<file path="src/rtl/c_store_splitter.sv">
// c_store_splitter
//   Takes one store from the LSU (byte, half or word at any byte address) and
//   issues aligned 32-bit write beats to data memory. A store that fits in one
//   word becomes one beat. A store that crosses a word boundary becomes two
//   beats: the low word first, then the high word.
//
//   Optional feature: define C_STORE_SPLIT_PERF_EN to build a counter of split
//   stores on split_cnt. Without the macro, split_cnt is tied to zero and the
//   datapath is unchanged.
//
// Ports
//   clk, reset        clock and synchronous active-high reset
//   flush             kill request; only blocks acceptance while idle
//   st_valid/st_ready LSU store handshake (ready only while idle)
//   st_addr/size/wdata store operands (size 11 is illegal)
//   st_done           one-cycle pulse after the final beat is acknowledged
//   st_err            one-cycle pulse after an illegal-size store is taken
//   stall_lsu         high while a store is in progress
//   dmem_req/addr/wdata/sel/ack   write-beat interface, held until ack
//   split_cnt         number of completed split stores (perf build only)
module c_store_splitter #(
  parameter int ADDR_W = 32,
  parameter int PERF_W = 32
) (
  input  logic              clk,
  input  logic              reset,
  input  logic              flush,
  input  logic              st_valid,
  output logic              st_ready,
  input  logic [ADDR_W-1:0] st_addr,
  input  logic [1:0]        st_size,
  input  logic [31:0]       st_wdata,
  output logic              st_done,
  output logic              st_err,
  output logic              stall_lsu,
  output logic              dmem_req,
  output logic [ADDR_W-1:0] dmem_addr,
  output logic [31:0]       dmem_wdata,
  output logic [3:0]        dmem_sel,
  input  logic              dmem_ack,
  output logic [PERF_W-1:0] split_cnt
);

  typedef enum logic [1:0] {
    IDLE  = 2'd0,
    BEAT0 = 2'd1,
    BEAT1 = 2'd2
  } state_t;

  state_t              state_reg;
  logic                dmem_req_reg;
  logic [ADDR_W-1:0]   dmem_addr_reg;
  logic [31:0]         dmem_wdata_reg;
  logic [3:0]          dmem_sel_reg;
  logic                st_done_reg;
  logic                st_err_reg;

  // Captured operands, so the LSU is free to change its inputs after accept.
  logic [1:0]          off_reg;
  logic [3:0]          mask_reg;
  logic [31:0]         wdata_reg;
  logic                cross_reg;

  logic                accept;
  logic [3:0]          in_mask;
  logic [2:0]          in_nbytes;
  logic                in_cross;
  logic [31:0]         beat0_wdata;
  logic [3:0]          beat0_sel;
  logic [2:0]          hi_shift;
  logic [31:0]         beat1_wdata;
  logic [3:0]          beat1_sel;

  assign st_ready  = (state_reg == IDLE);
  assign stall_lsu = (state_reg != IDLE);
  assign accept    = st_valid & st_ready & ~flush;

  always_comb begin
    in_mask   = 4'b1111;
    in_nbytes = 3'd4;
    case (st_size)
      2'b00: begin
        in_mask   = 4'b0001;
        in_nbytes = 3'd1;
      end
      2'b01: begin
        in_mask   = 4'b0011;
        in_nbytes = 3'd2;
      end
      default: begin
        in_mask   = 4'b1111;
        in_nbytes = 3'd4;
      end
    endcase
  end

  // off + nbytes never exceeds 7, so a 3-bit sum is enough.
  assign in_cross    = (({1'b0, st_addr[1:0]} + in_nbytes) > 3'd4);
  assign beat0_wdata = st_wdata << {st_addr[1:0], 3'b000};
  assign beat0_sel   = in_mask << st_addr[1:0];

  // The high beat only exists when off != 0, so the shift is 1..3 bytes.
  assign hi_shift    = 3'd4 - {1'b0, off_reg};
  assign beat1_wdata = wdata_reg >> {hi_shift, 3'b000};
  assign beat1_sel   = mask_reg >> hi_shift;

  always_ff @(posedge clk) begin
    if (reset) begin
      state_reg      <= IDLE;
      dmem_req_reg   <= 1'b0;
      dmem_addr_reg  <= '0;
      dmem_wdata_reg <= '0;
      dmem_sel_reg   <= '0;
      st_done_reg    <= 1'b0;
      st_err_reg     <= 1'b0;
      off_reg        <= '0;
      mask_reg       <= '0;
      wdata_reg      <= '0;
      cross_reg      <= 1'b0;
    end else begin
      st_done_reg <= 1'b0;
      st_err_reg  <= 1'b0;
      case (state_reg)
        IDLE: begin
          if (accept) begin
            if (st_size == 2'b11) begin
              st_err_reg <= 1'b1;
            end else begin
              state_reg      <= BEAT0;
              dmem_req_reg   <= 1'b1;
              dmem_addr_reg  <= {st_addr[ADDR_W-1:2], 2'b00};
              dmem_wdata_reg <= beat0_wdata;
              dmem_sel_reg   <= beat0_sel;
              off_reg        <= st_addr[1:0];
              mask_reg       <= in_mask;
              wdata_reg      <= st_wdata;
              cross_reg      <= in_cross;
            end
          end
        end
        BEAT0: begin
          if (dmem_ack) begin
            if (cross_reg) begin
              // Next word; the address wraps naturally at the top of memory.
              state_reg      <= BEAT1;
              dmem_addr_reg  <= dmem_addr_reg + ADDR_W'(4);
              dmem_wdata_reg <= beat1_wdata;
              dmem_sel_reg   <= beat1_sel;
            end else begin
              state_reg    <= IDLE;
              dmem_req_reg <= 1'b0;
              st_done_reg  <= 1'b1;
            end
          end
        end
        BEAT1: begin
          if (dmem_ack) begin
            state_reg    <= IDLE;
            dmem_req_reg <= 1'b0;
            st_done_reg  <= 1'b1;
          end
        end
        default: begin
          state_reg    <= IDLE;
          dmem_req_reg <= 1'b0;
        end
      endcase
    end
  end

`ifdef C_STORE_SPLIT_PERF_EN
  logic [PERF_W-1:0] split_cnt_reg;

  always_ff @(posedge clk) begin
    if (reset) begin
      split_cnt_reg <= '0;
    end else if ((state_reg == BEAT1) && dmem_ack) begin
      split_cnt_reg <= split_cnt_reg + PERF_W'(1);
    end
  end

  assign split_cnt = split_cnt_reg;
`else
  assign split_cnt = '0;
`endif

  assign dmem_req   = dmem_req_reg;
  assign dmem_addr  = dmem_addr_reg;
  assign dmem_wdata = dmem_wdata_reg;
  assign dmem_sel   = dmem_sel_reg;
  assign st_done    = st_done_reg;
  assign st_err     = st_err_reg;

endmodule
</file>
<file path="config.mk">
export PLATFORM = ihp-sg13g2
export DESIGN_NAME = c_store_splitter
export DESIGN_NICKNAME = d
export VERILOG_FILES = /design/src/rtl/c_store_splitter.sv
export SDC_FILE = /design/constraint.sdc
export NUM_CORES = 1
export LEC_CHECK = 0
export ABC_AREA = 1
export BUFFER_PORTS_ARGS = -buffer_cell sg13g2_buf_2
export CORE_UTILIZATION = 55
export CTS_CLUSTER_DIAMETER = 80
export DETAILED_ROUTE_END_ITERATION = 16
export PLACE_DENSITY = 0.8
export SLEW_MARGIN = 20
export SYNTH_ARGS = -nofsm -noshare
export SYNTH_HDL_FRONTEND = slang
export SYNTH_SLANG_ARGS = --single-unit
</file>
<file path="constraint.sdc">
create_clock -name clk -period 2.7 [get_ports clk]
set_input_delay 0.675 -clock clk [delete_from_list [all_inputs] [get_ports clk]]
set_output_delay 0.675 -clock clk [all_outputs]
set_load 0.005 [all_outputs]
</file>
# After elaboration in Yosys (flattened, before gate mapping)
# Cells that the tools add are included.
# word_totals
reg_bits	112
latchBits	0
mem_bits_rw	0
rom_bits	0
input_bits	71
mem_count	0
# op_classes
add_sub_neg	3
multipliers	0
div_mod_pow	0
n_lt_le_gt_ge	1
eq_ne	10
shifts	4
n_mux	34
bitwise_logic	6
reduce_logical	9
# op_table
op	count
32-bit 2-to-1 mux	8
32-bit case mux with 2 select lines	2
32-bit by 3-bit adder with 32-bit output (second input constant)	1
32-bit by 5-bit left shift with 32-bit output	1
32-bit by 6-bit >> shifter with 32-bit output	1
4-bit 2-to-1 mux	4
4-bit case mux with 2 select lines	2
2-bit 2-to-1 mux	5
2-bit != test (second input constant)	5
5-bit AND reduction	2
1-bit 2-to-1 mux	9
2-bit case mux with 3 select lines	1
3-bit case mux with 2 select lines	1
2-bit by 1-bit equality test with 1-bit output (second input constant)	2
2-bit equality test (second input constant)	2
2-bit zero test	2
1-bit inverter	4
4-bit AND reduction	1
2-bit nonzero test	2
4-bit by 2-bit left shift with 4-bit output	1
4-bit by 3-bit >> shifter with 4-bit output	1
2-bit by 3-bit adder with 3-bit output	1
3-bit > comparator (second input constant)	1
1-bit case mux with 3 select lines	1
other kinds (6)	7

# Longest topological paths before layout
# Gate-level depths: netlist (run 1).
# logic_depth
ltp_word	6
depth_mapped	14

# Worst setup path after synthesis (run 1)
# OpenSTA, ideal clock, no wires.
# synth_path
kind	flip-flop to flip-flop
startpoint	register dmem_addr_reg[3], in the netlist dmem_addr[3]
endpoint	register dmem_addr_reg[28], in the netlist dmem_addr[28]
setup_time_ps	126
arrival_time_ps	1878
required_time_ps	2574
path_slack_ps	696
path_stages_with_launch	14
path_buffers	0
period_less_slack_ps	2004
path_cell_list	dfrbpq_1 > nand3_1 > nor3_2 > nand4_1 > nor3_2 > nand4_1 > nor3_2 > nand4_1 > nor3_2 > nand3_1 > nand2_1 > nand3_1 > nand2b_2 > a21oi_2
# synth_via
elab_chain_len	4
# synth_lines
element	line_no	rtl
start, declared	52	logic [ADDR_W-1:0] dmem_addr_reg;
start signal, assigned	131	dmem_addr_reg <= {st_addr[ADDR_W-1:2], 2'b00};
start signal, assigned	146	dmem_addr_reg <= dmem_addr_reg + ADDR_W'(4);
32-bit by 3-bit adder with 32-bit output	146	
32-bit 2-to-1 mux	143	if (cross_reg) begin
32-bit 2-to-1 mux	142	if (dmem_ack) begin
32-bit case mux with 2 select lines	123	case (state_reg)
# Every way passes these cells. The select of a mux whose other input is x is not followed.
# A chain may end at the register's enable or synchronous reset.

# Worst setup path in the final report (run 1)
# Ends and elaborated chain as after synthesis.

==> flow_metrics.py, run 1 <==
metrics = {
    "global_route": {
        "grt_pass1_vias": 6445,
        "grt_overflow_total": 0,
        "grt_antenna_before_repair": 0,
        "grt_pass1_wl_mm": 42.4,
        "grtUsageTotal": 0.115,
        "grt_max_degree": 17,
    },
    "final_layout": {
        "seqCellArea_um2": 5340,
        "diodes": 0,
        "area_growth_pct": 27.3,
        "fin_area_um2": 14600,
        "num-fill-cells": 977,
        "drive_above_1_share": 0.146,
        "multi_input_area_um2": 4870,
        "layout.nets": 1218,
    },
    "worst_setup_path": {
        "cp_max_fo": 6,
        "cp.arrival_ps": 2610,
        "crit_type": "flop to flop",
        "worstPathRequired_ps": 2870,
        "r2r_start": "dmem_addr[3]",
        "r2r_cells": 13,
        "r2r_slack_ps": 260,
        "critPathCaptureType": "flop",
        "startpoint_type": "flop",
        "r2r-end": "dmem_addr[28]",
    },
    "place": {
        "dpl.hpwl_mm": 23.1,
        "place_area_um2": 13800,
        "pre_cts_ws_ps": 320,
        "place.gp.congestion": 0.536,
        "io_buffers": 141,
    },
    "route": {
        "drc": 0,
        "wirelength_mm": 28.1,
        "dr.pass1.iters": 5,
        "num_vias": 6622,
        "wire_per_inst_um": 24.5,
        "vias_per_cell": 5.77,
        "drt_iter0_markers": 548,
        "antenna_left": 0,
    },
    "synth": {
        "yosysTopAreaCell": "dfrbpq_1",
        "yosysSeqAreaShare": 0.465,
        "synth-simple-area-share": 0.141,
        "synth_top_area_frac": 0.465,
        "synth_comb_area_leader": "compound AO/OA/AOI/OAI gates",
        "synth-compound-area-share": 0.276,
        "synth.area.mux_share": 0,
        "synth_area_per_cell_um2": 13.7,
        "synth_area_leaders": "dfrbpq_1 47%, o21ai_1 11%, a21oi_1 8.9%",
        "synth.ff_latch_count": 109,
        "syn_area_um2": 11500,
        "synth_xor_area_frac": 0.00759,
        "syn_inst": 839,
        "yosys_warnings": 1,
        "ys_types": 26,
    },
    "sta": {
        "finalSetupViolCount": 0,
        "maxSlewHeadroom": 0.758,
        "tns_ps": 0,
        "max_freq_mhz": 410,
        "rsz0062_at_grt": "no",
        "maxSlewViolCount": 0,
        "worst_slew_pin_slew_ps": 606,
        "finClkSkew_ps": 3.56,
        "period_share": 0.902,
        "drv_fanout": 1,
        "layout_min_cycle_time_ps": 2440,
        "worst_slack_ps": 264,
        "hold_viol": 0,
    },
    "floorplanning": {
        "core_area_um2": 20100,
        "start_util": 0.570,
        "die_w_um": 179,
        "die_h_um": 179,
        "die-area_um2": 32200,
        "tapCellCount": 0,
        "io_pins": 176,
        "rows": 37,
    },
    "clock_tree": {
        "cts_made_buffers": 17,
        "clk_latency_ps": 300,
        "cts.sinks": 109,
        "holdBufCountCts": 0,
        "post_cts_resized": 0,
        "cts_htree_levels": 4,
        "cts_buffer_depth": 2,
        "cts_tree": "built",
        "postCtsSetupRepairBufs": 0,
        "cts.reportedPaths.clkPinSlew_ps": 30,
        "root_buffer": "buf_8",
    },
    "power_and_ir_drop": {
        "p_per_area_nw_per_um2": 295,
        "power_mw": 4.31,
        "leakage_nw": 424,
        "ir_worst_vdd_v": 0.0117,
    },
    "flow_run": {
        "maxCapViolCount": 0,
    },
    "worst_hold_path": {
        "hold_end": "st_done",
        "hold_path_class": "flop to flop",
        "whs_path_depth": 1,
        "min-delay-start": "cross_reg",
    },
    "run_status": {
        "violations": "fanout limit",
        "outcome": "finished with violations",
    },
}
## cell families after synthesis
| logic type | Yosys count |
|---|---|
| AND/OR/NAND/NOR | 200 |
| XOR/XNOR | 6 |
| other | 2 |
| flip-flops | 109 |
| buffers and inverters | 199 |
| AO/OA/AOI/OAI | 323 |
## placed cells by master, fill, tap and decap left out, types with 2 or more instances in the layout
master,count
a21oi_2,2
nand2_1,91
nand2b_1,12
nor2b_1,6
tiehi,109
nand3_1,18
buf_16,16
buf_2,143
nor3_1,8
nand4_1,8
a21o_1,4
nor2_1,50
xnor2_1,4
inv_1,110
o21ai_1,145
buf_1,96
xor2_1,2
tielo,34
nor3_2,4
buf_8,2
dfrbpq_1,109
a21oi_1,113
a221oi_1,28
a22oi_1,31
## critical path: stages, from the launching register on
cell	delay (ps)
dfrbpq_1	210
nand3_1	200
nor3_2	150
nand4_1	220
nor3_2	170
nand4_1	250
nor3_2	220
nand4_1	240
nor3_2	250
nand3_1	140
nand2_1	70
nand3_1	90
nand2b_2	50
a21oi_2	40
## report_power, final
part | internal, mW | switching, mW
logic | 0.199 | 0.323
registers | 2.36 | 0.0671
clock network | 0.890 | 0.466
total | 3.45 | 0.856
## stage by stage
stage / utilization / cells / hold slack [ps]
2_1_floorplan: - / 980 / 258
3_3_place_gp: 0.685 / 1122 / 272
3_5_place_dp: 0.686 / 1123 / 276
4_1_cts: 0.724 / 1143 / 284
5_1_grt: 0.725 / 1148 / 294
6_report: 0.725 / 1148 / 282
## how the worst max path moves through the flow
stage,start,to,cells after the start
detailed placement,dmem_addr[3],dmem_addr[28],13
CTS,dmem_addr[3],dmem_addr[28],13
floorplan,dmem_addr[3],dmem_addr[28],13
global placement,dmem_addr[3],dmem_addr[28],13
global route,dmem_addr[3],dmem_addr[28],13
finish,dmem_addr[3],dmem_addr[28],13
## layout make-up
cell class	instances	area share
multi-input combinational	529	0.333
clock inverter	3	0.00112
sequential	109	0.366
clock buffer	17	0.0513
inverter	107	0.0399
timing repair buffer	240	0.138
tie	143	0.0710
## metal layers
metal	global-route usage	wire [µm]
Metal2	0.288	14100
Metal4	0.00589	1710
Metal3	0.179	12300
Metal5	0	36
## Yosys cell counts
master	number
buf_2	1
buf_4	1
a21o_1	4
a221oi_1	28
nor2_1	50
nand2b_2	1
nand2_1	91
nand3b_1	1
nand3_1	18
a21oi_2	2
nand4_1	8
o21ai_1	145
tiehi	1
tielo	1
dfrbpq_1	109
inv_1	107
nor2b_1	6
xor2_1	2
xnor2_1	4
buf_1	90
nand2b_1	12
nor3_2	4
a22oi_1	31
a21oi_1	113
nor3_1	8
and3_1	1
Power figures use the tool's default switching activity.
==> run 2: changes to the inputs <==
--- a/config.mk
+++ b/config.mk
@@ -5,7 +5,6 @@
 export SDC_FILE = /design/constraint.sdc
 export NUM_CORES = 1
 export LEC_CHECK = 0
-export ABC_AREA = 1
 export BUFFER_PORTS_ARGS = -buffer_cell sg13g2_buf_2
 export CORE_UTILIZATION = 55
 export CTS_CLUSTER_DIAMETER = 80
==> flow_metrics.py, run 2 <==
metrics = {
    "worst_setup_path": {
        "cp.buffers_inverters": 5,
        "r2r_start": "state_reg[0]",
        "startpoint_type": "flop",
        "path_cells": "nor2b_1 > buf_2 > nand3_1 > buf_1 > nand2_2 > buf_2 > buf_2 > buf_1 > nor2_1 > nor3_1",
        "r2r_cells": 10,
        "worstPathRequired_ps": 2850,
        "critPathCaptureType": "flop",
        "crit_top_cell": "buf_2",
        "cp_slowest_cell": "nor2b_1",
        "cp_max_fo": 8,
        "crit_family": "buffers and inverters",
        "r2r-end": "dmem_wdata[0]",
        "r2r_slack_ps": 780,
        "cp.arrival_ps": 2070,
        "cpPeakStageDelay_ps": 290,
        "crit_type": "flop to flop",
    },
    "final_layout": {
        "seqCellArea_um2": 4900,
        "fin_area_um2": 14000,
        "num-fill-cells": 1002,
        "largest_reg_flops": 32,
        "area_growth_pct": 23.4,
        "drive_above_1_share": 0.171,
        "diodes": 0,
        "instances_no_fill": 1034,
        "layout.nets": 1095,
        "mostFrequentLayoutCell": "buf_2",
        "layout_common_cells": "147 x buf_2, 100 x dfrbpq_1, 100 x tiehi",
        "multi_input_area_um2": 5290,
    },
    "place": {
        "io_buffers": 141,
        "place.gp.congestion": 0.513,
        "place_area_um2": 13100,
        "dpl.hpwl_mm": 22.0,
        "placed_cells": 1005,
        "pre_cts_ws_ps": 669,
    },
    "synth": {
        "yosysTopAreaCell": "dfrbpq_1",
        "synth_most_common_cell": "dfrbpq_1",
        "synth.ff_latch_count": 100,
        "synth_area_per_cell_um2": 14.8,
        "synth_area_leaders": "dfrbpq_1 43%, a21oi_1 6.7%, nand2_1 5.7%",
        "syn_inst": 762,
        "ys_types": 38,
        "yosysSeqAreaShare": 0.433,
        "synth_top_area_frac": 0.433,
        "syn_area_um2": 11300,
        "yosys_warnings": 1,
        "yosys_most_used_dff": "dfrbpq_1",
        "synth_commonest_cells": "100 x dfrbpq_1, 89 x nand2_1, 83 x a21oi_1, 75 x buf_1, 67 x nor2_1",
    },
    "clock_tree": {
        "cts_htree_levels": 4,
        "cts.reportedPaths.clkPinSlew_ps": 30,
        "cts_tree": "built",
        "cts_made_buffers": 17,
        "postCtsSetupRepairBufs": 0,
        "clk_latency_ps": 300,
        "holdBufCountCts": 0,
        "root_buffer": "buf_8",
        "cts.sinks": 100,
        "post_cts_resized": 0,
        "cts_buffer_depth": 2,
    },
    "sta": {
        "finClkSkew_ps": 3.54,
        "rsz0062_at_grt": "no",
        "maxSlewViolCount": 0,
        "maxSlewHeadroom": 0.841,
        "hold_viol": 0,
        "worst_slew_pin_slew_ps": 398,
        "period_share": 0.709,
        "max_freq_mhz": 522,
        "finalSetupViolCount": 0,
        "tns_ps": 0,
        "layout_min_cycle_time_ps": 1920,
        "worst_slack_ps": 785,
        "drv_fanout": 1,
    },
    "floorplanning": {
        "die_h_um": 178,
        "die_w_um": 178,
        "die-area_um2": 31800,
        "tapCellCount": 0,
        "rows": 37,
        "io_pins": 176,
        "core_area_um2": 20000,
        "start_util": 0.565,
    },
    "worst_hold_path": {
        "hold_end": "dmem_wdata[31]",
        "min-delay-start": "dmem_wdata[31]",
        "hold_path_class": "flop to flop",
        "whs_path_depth": 2,
    },
    "route": {
        "wire_per_inst_um": 26.2,
        "wirelength_mm": 27.1,
        "vias_per_cell": 5.86,
        "drc": 0,
        "drt_iter0_markers": 373,
        "antenna_left": 0,
        "dr.pass1.iters": 5,
        "num_vias": 6055,
    },
    "run_status": {
        "outcome": "finished with violations",
        "violations": "fanout limit",
    },
    "power_and_ir_drop": {
        "ir_worst_vdd_v": 0.00318,
        "leakage_nw": 449,
        "p_per_area_nw_per_um2": 278,
        "power_mw": 3.87,
    },
    "global_route": {
        "grt_overflow_total": 0,
        "grtUsageTotal": 0.113,
        "grt_antenna_before_repair": 0,
        "grt_max_degree": 17,
        "grt_pass1_wl_mm": 41.1,
        "grt_pass1_vias": 6163,
    },
    "flow_run": {
        "maxCapViolCount": 0,
    },
}
## run 2: stage by stage
step / util / hold WS (ps)
final: 0.698 / 297
after global routing: 0.698 / 316
after CTS: 0.698 / 301
after detailed placement: 0.657 / 293
after global placement: 0.657 / 281
after floorplan: - / 274
## run 2: kinds of logic (layout without fill, tap and decap cells)
logic type             Yosys count  after routing  share of synthesized area
and+or+nand+nor                301            301                      0.232
AOI/OAI and AO/OA              193            193                      0.178
buffers and inverters          130            270                     0.0974
DFF                            100            100                      0.433
muxes                           36             36                     0.0579
other                            2            134                    0.00128
## run 2: metal layers
layer,routed length (µm),up-vias,GRT usage
Metal5,8,-,0
Metal4,929,4,0.00383
Metal3,12800,166,0.189
Metal2,13400,2757,0.270
Metal1,-,3128,-
## run 2: worst max-delay path by stage
stage / endpoint / startpoint / slack [ps] / cells past startpoint
detailed placement: dmem_wdata[3] / st_size[1] / 670 / 8
CTS: dmem_wdata[0] / state_reg[0] / 820 / 10
floorplan: dmem_addr[12] / st_size[1] / 1080 / 9
global route: dmem_wdata[0] / state_reg[0] / 620 / 10
finish: dmem_wdata[0] / state_reg[0] / 780 / 10
global placement: dmem_wdata[27] / st_size[1] / 790 / 8
## run 2: tightest hold or removal path: cells and delay by family, from the launching register on
family | cells | cell delay, ps
AO/OA/AOI/OAI | 1 | 50
flip-flops | 1 | 180
AND/OR/NAND/NOR | 1 | 30
## run 2: power by group
part | internal (mW) | switching, mW | total [mW]
clock | 0.900 | 0.462 | 1.36
combinational | 0.150 | 0.216 | 0.366
sequential | 2.10 | 0.0436 | 2.15
## run 2: area by class of cell
| type | instances | share of cell area |
|---|---|---|
| clock buffer | 17 | 0.0537 |
| clock inverter | 12 | 0.00468 |
| inverter | 21 | 0.00832 |
| multi-input combinational | 530 | 0.379 |
| sequential | 100 | 0.351 |
| tie | 134 | 0.0697 |
| timing repair buffer | 220 | 0.133 |
==> run 3: changes to the inputs <==
--- a/config.mk
+++ b/config.mk
@@ -5,6 +5,7 @@
 export SDC_FILE = /design/constraint.sdc
 export NUM_CORES = 1
 export LEC_CHECK = 0
+export ABC_AREA = 1
 export BUFFER_PORTS_ARGS = -buffer_cell sg13g2_buf_2
 export CORE_UTILIZATION = 55
 export CTS_CLUSTER_DIAMETER = 80
==> constraint.sdc (replaced) <==
create_clock -name clk -period 1.91 [get_ports clk]
set_input_delay 0.4775 -clock clk [delete_from_list [all_inputs] [get_ports clk]]
set_output_delay 0.4775 -clock clk [all_outputs]
set_load 0.005 [all_outputs]
==> flow_metrics.py, run 3 (synthesized netlist as in run 1, its figures left out) <==
metrics = {
    "worst_hold_path": {
        "hold_path_class": "flop to flop",
        "hold_end": "st_done",
        "whs_path_depth": 1,
        "min-delay-start": "cross_reg",
    },
    "place": {
        "place.gp.congestion": 0.541,
        "dpl.hpwl_mm": 23.0,
        "io_buffers": 141,
        "place_area_um2": 13900,
    },
    "floorplanning": {
        "rows": 37,
        "die_w_um": 179,
        "die_h_um": 179,
        "io_pins": 176,
        "tapCellCount": 0,
        "die-area_um2": 32200,
        "start_util": 0.570,
        "core_area_um2": 20100,
    },
    "clock_tree": {
        "cts.reportedPaths.clkPinSlew_ps": 30,
        "cts.sinks": 109,
        "cts_made_buffers": 17,
        "root_buffer": "buf_8",
        "clk_latency_ps": 300,
        "cts_tree": "built",
        "holdBufCountCts": 0,
        "cts_buffer_depth": 2,
        "cts_htree_levels": 4,
    },
    "power_and_ir_drop": {
        "ir_worst_vdd_v": 0.00743,
        "power_mw": 6.20,
        "p_per_area_nw_per_um2": 417,
        "leakage_nw": 407,
    },
    "sta": {
        "worst_slack_ps": -75.0,
        "hold_viol": 0,
        "rsz0062_at_grt": "yes",
        "maxSlewHeadroom": 0.835,
        "max_freq_mhz": 504,
        "finalSetupViolCount": 6,
        "finClkSkew_ps": 2.78,
        "layout_min_cycle_time_ps": 1990,
        "period_share": 1.04,
        "tns_ps": -213,
        "maxSlewViolCount": 0,
        "worst_slew_pin_slew_ps": 414,
        "drv_fanout": 1,
    },
    "worst_setup_path": {
        "r2r_cells": 13,
        "path_cells": "nand3_1 > nor3_2 > nand4_1 > nor3_2 > nand4_1 > nor3_2 > buf_2 > nand4_1 > nor3_2 > buf_2 > xnor2_1 > a21o_1 > a21oi_1",
        "crit_type": "flop to flop",
        "r2r_slack_ps": -80,
        "crit_family": "simple AND/OR/NAND/NOR gates",
        "cp_max_fo": 3,
        "crit_top_cell": "nor3_2",
        "r2r-end": "dmem_addr[27]",
        "cp.buffers_inverters": 2,
        "cpPeakStageDelay_ps": 190,
        "startpoint_type": "flop",
        "r2r_start": "dmem_addr[2]",
        "cp.arrival_ps": 2160,
        "worstPathRequired_ps": 2090,
        "critPathCaptureType": "flop",
        "cp_slowest_cell": "dfrbpq_2",
    },
    "global_route": {
        "grt_max_degree": 17,
        "grt_overflow_total": 0,
        "grt_pass1_wl_mm": 43.0,
        "grtUsageTotal": 0.117,
        "grt_pass1_vias": 6418,
        "grt_antenna_before_repair": 0,
    },
    "route": {
        "num_vias": 6679,
        "drc": 0,
        "drt_iter0_markers": 570,
        "wirelength_mm": 28.7,
        "vias_per_cell": 5.71,
        "dr.pass1.iters": 5,
        "wire_per_inst_um": 24.6,
        "antenna_left": 0,
    },
    "final_layout": {
        "layout.nets": 1227,
        "area_growth_pct": 29.5,
        "layout_common_cells": "157 x buf_2, 145 x o21ai_1, 113 x a21oi_1",
        "utilization": 0.738,
        "mostFrequentLayoutCell": "buf_2",
        "drive_above_1_share": 0.165,
        "fin_area_um2": 14900,
        "diodes": 0,
        "num-fill-cells": 980,
    },
    "run_status": {
        "outcome": "finished with violations",
        "violations": "fanout limit, setup timing",
    },
    "flow_run": {
        "maxCapViolCount": 0,
    },
}
[run 3: cell types whose count changed in the layout (fill, tap and decap cells not counted), moves of 11 or more]
| cell | change |
|---|---|
| o21ai_1 | +99 |
| and2_1 | -12 |
| inv_1 | +78 |
| buf_1 | +27 |
| or2_1 | -11 |
| nor3_1 | -37 |
| a21oi_1 | +30 |
| nor2_1 | -19 |
| mux2_1 | -35 |
[run 3: how the worst max path moves through the flow]
stage,cells past startpoint,slack (ps),endpoint,start
6_report,13,-80,dmem_addr[27],dmem_addr[2]
3_5_place_dp,13,-8,dmem_addr[28],dmem_addr[4]
2_1_floorplan,12,-80,dmem_addr[29],dmem_addr[4]
4_1_cts,15,-4,dmem_addr[28],dmem_addr[4]
5_1_grt,15,-180,dmem_addr[28],dmem_addr[2]
3_3_place_gp,13,90,dmem_addr[28],dmem_addr[3]
[run 3: metal layers]
| layer | routed length (µm) | share of wire | track usage |
|---|---|---|---|
| Metal4 | 1540 | 0.054 | 0.00519 |
| Metal3 | 12100 | 0.42 | 0.173 |
| Metal2 | 15000 | 0.52 | 0.306 |
| Metal5 | 72 | 0.0025 | 0 |
[run 3: where the power goes]
part | internal (mW) | switching (mW)
clock network | 1.33 | 0.677
registers | 3.34 | 0.0963
logic | 0.292 | 0.464
[run 3: repair_timing]
action / 4_1_cts / 5_1_grt
pin swaps: 3 / 11
setup buffers: 5 / 4
gates resized for setup: 2 / 5
setup endpoints to repair: 6 / 12
[run 3: stage by stage]
step,std cells,hold slack [ps],setup slack [ps]
after floorplan,980,258,-83.1
after global placement,1128,269,92.8
after detailed placement,1128,275,-8.26
after CTS,1165,283,-4.46
after global routing,1169,304,-175
final,1169,283,-75.0
[run 3: area by class of cell]
class                           instances  area (µm²)  area share
Clock buffer                           29         836      0.0563
Clock inverter                          3        16.3     0.00110
Inverter                              107         582      0.0392
Multi-Input combinational cell        529        4890       0.329
Sequential cell                       109        5350       0.360
Tie cell                              143        1040      0.0698
Timing Repair Buffer                  249        2160       0.145
[run 3: worst register-to-register path: cells and delay by family, from the launching register on]
family	cells	stage delay (ps)
and+or+nand+nor	8	1190
buffers and inverters	2	230
DFF	1	190
AOI/OAI and AO/OA	2	180
xor gates and xnor gates	1	90
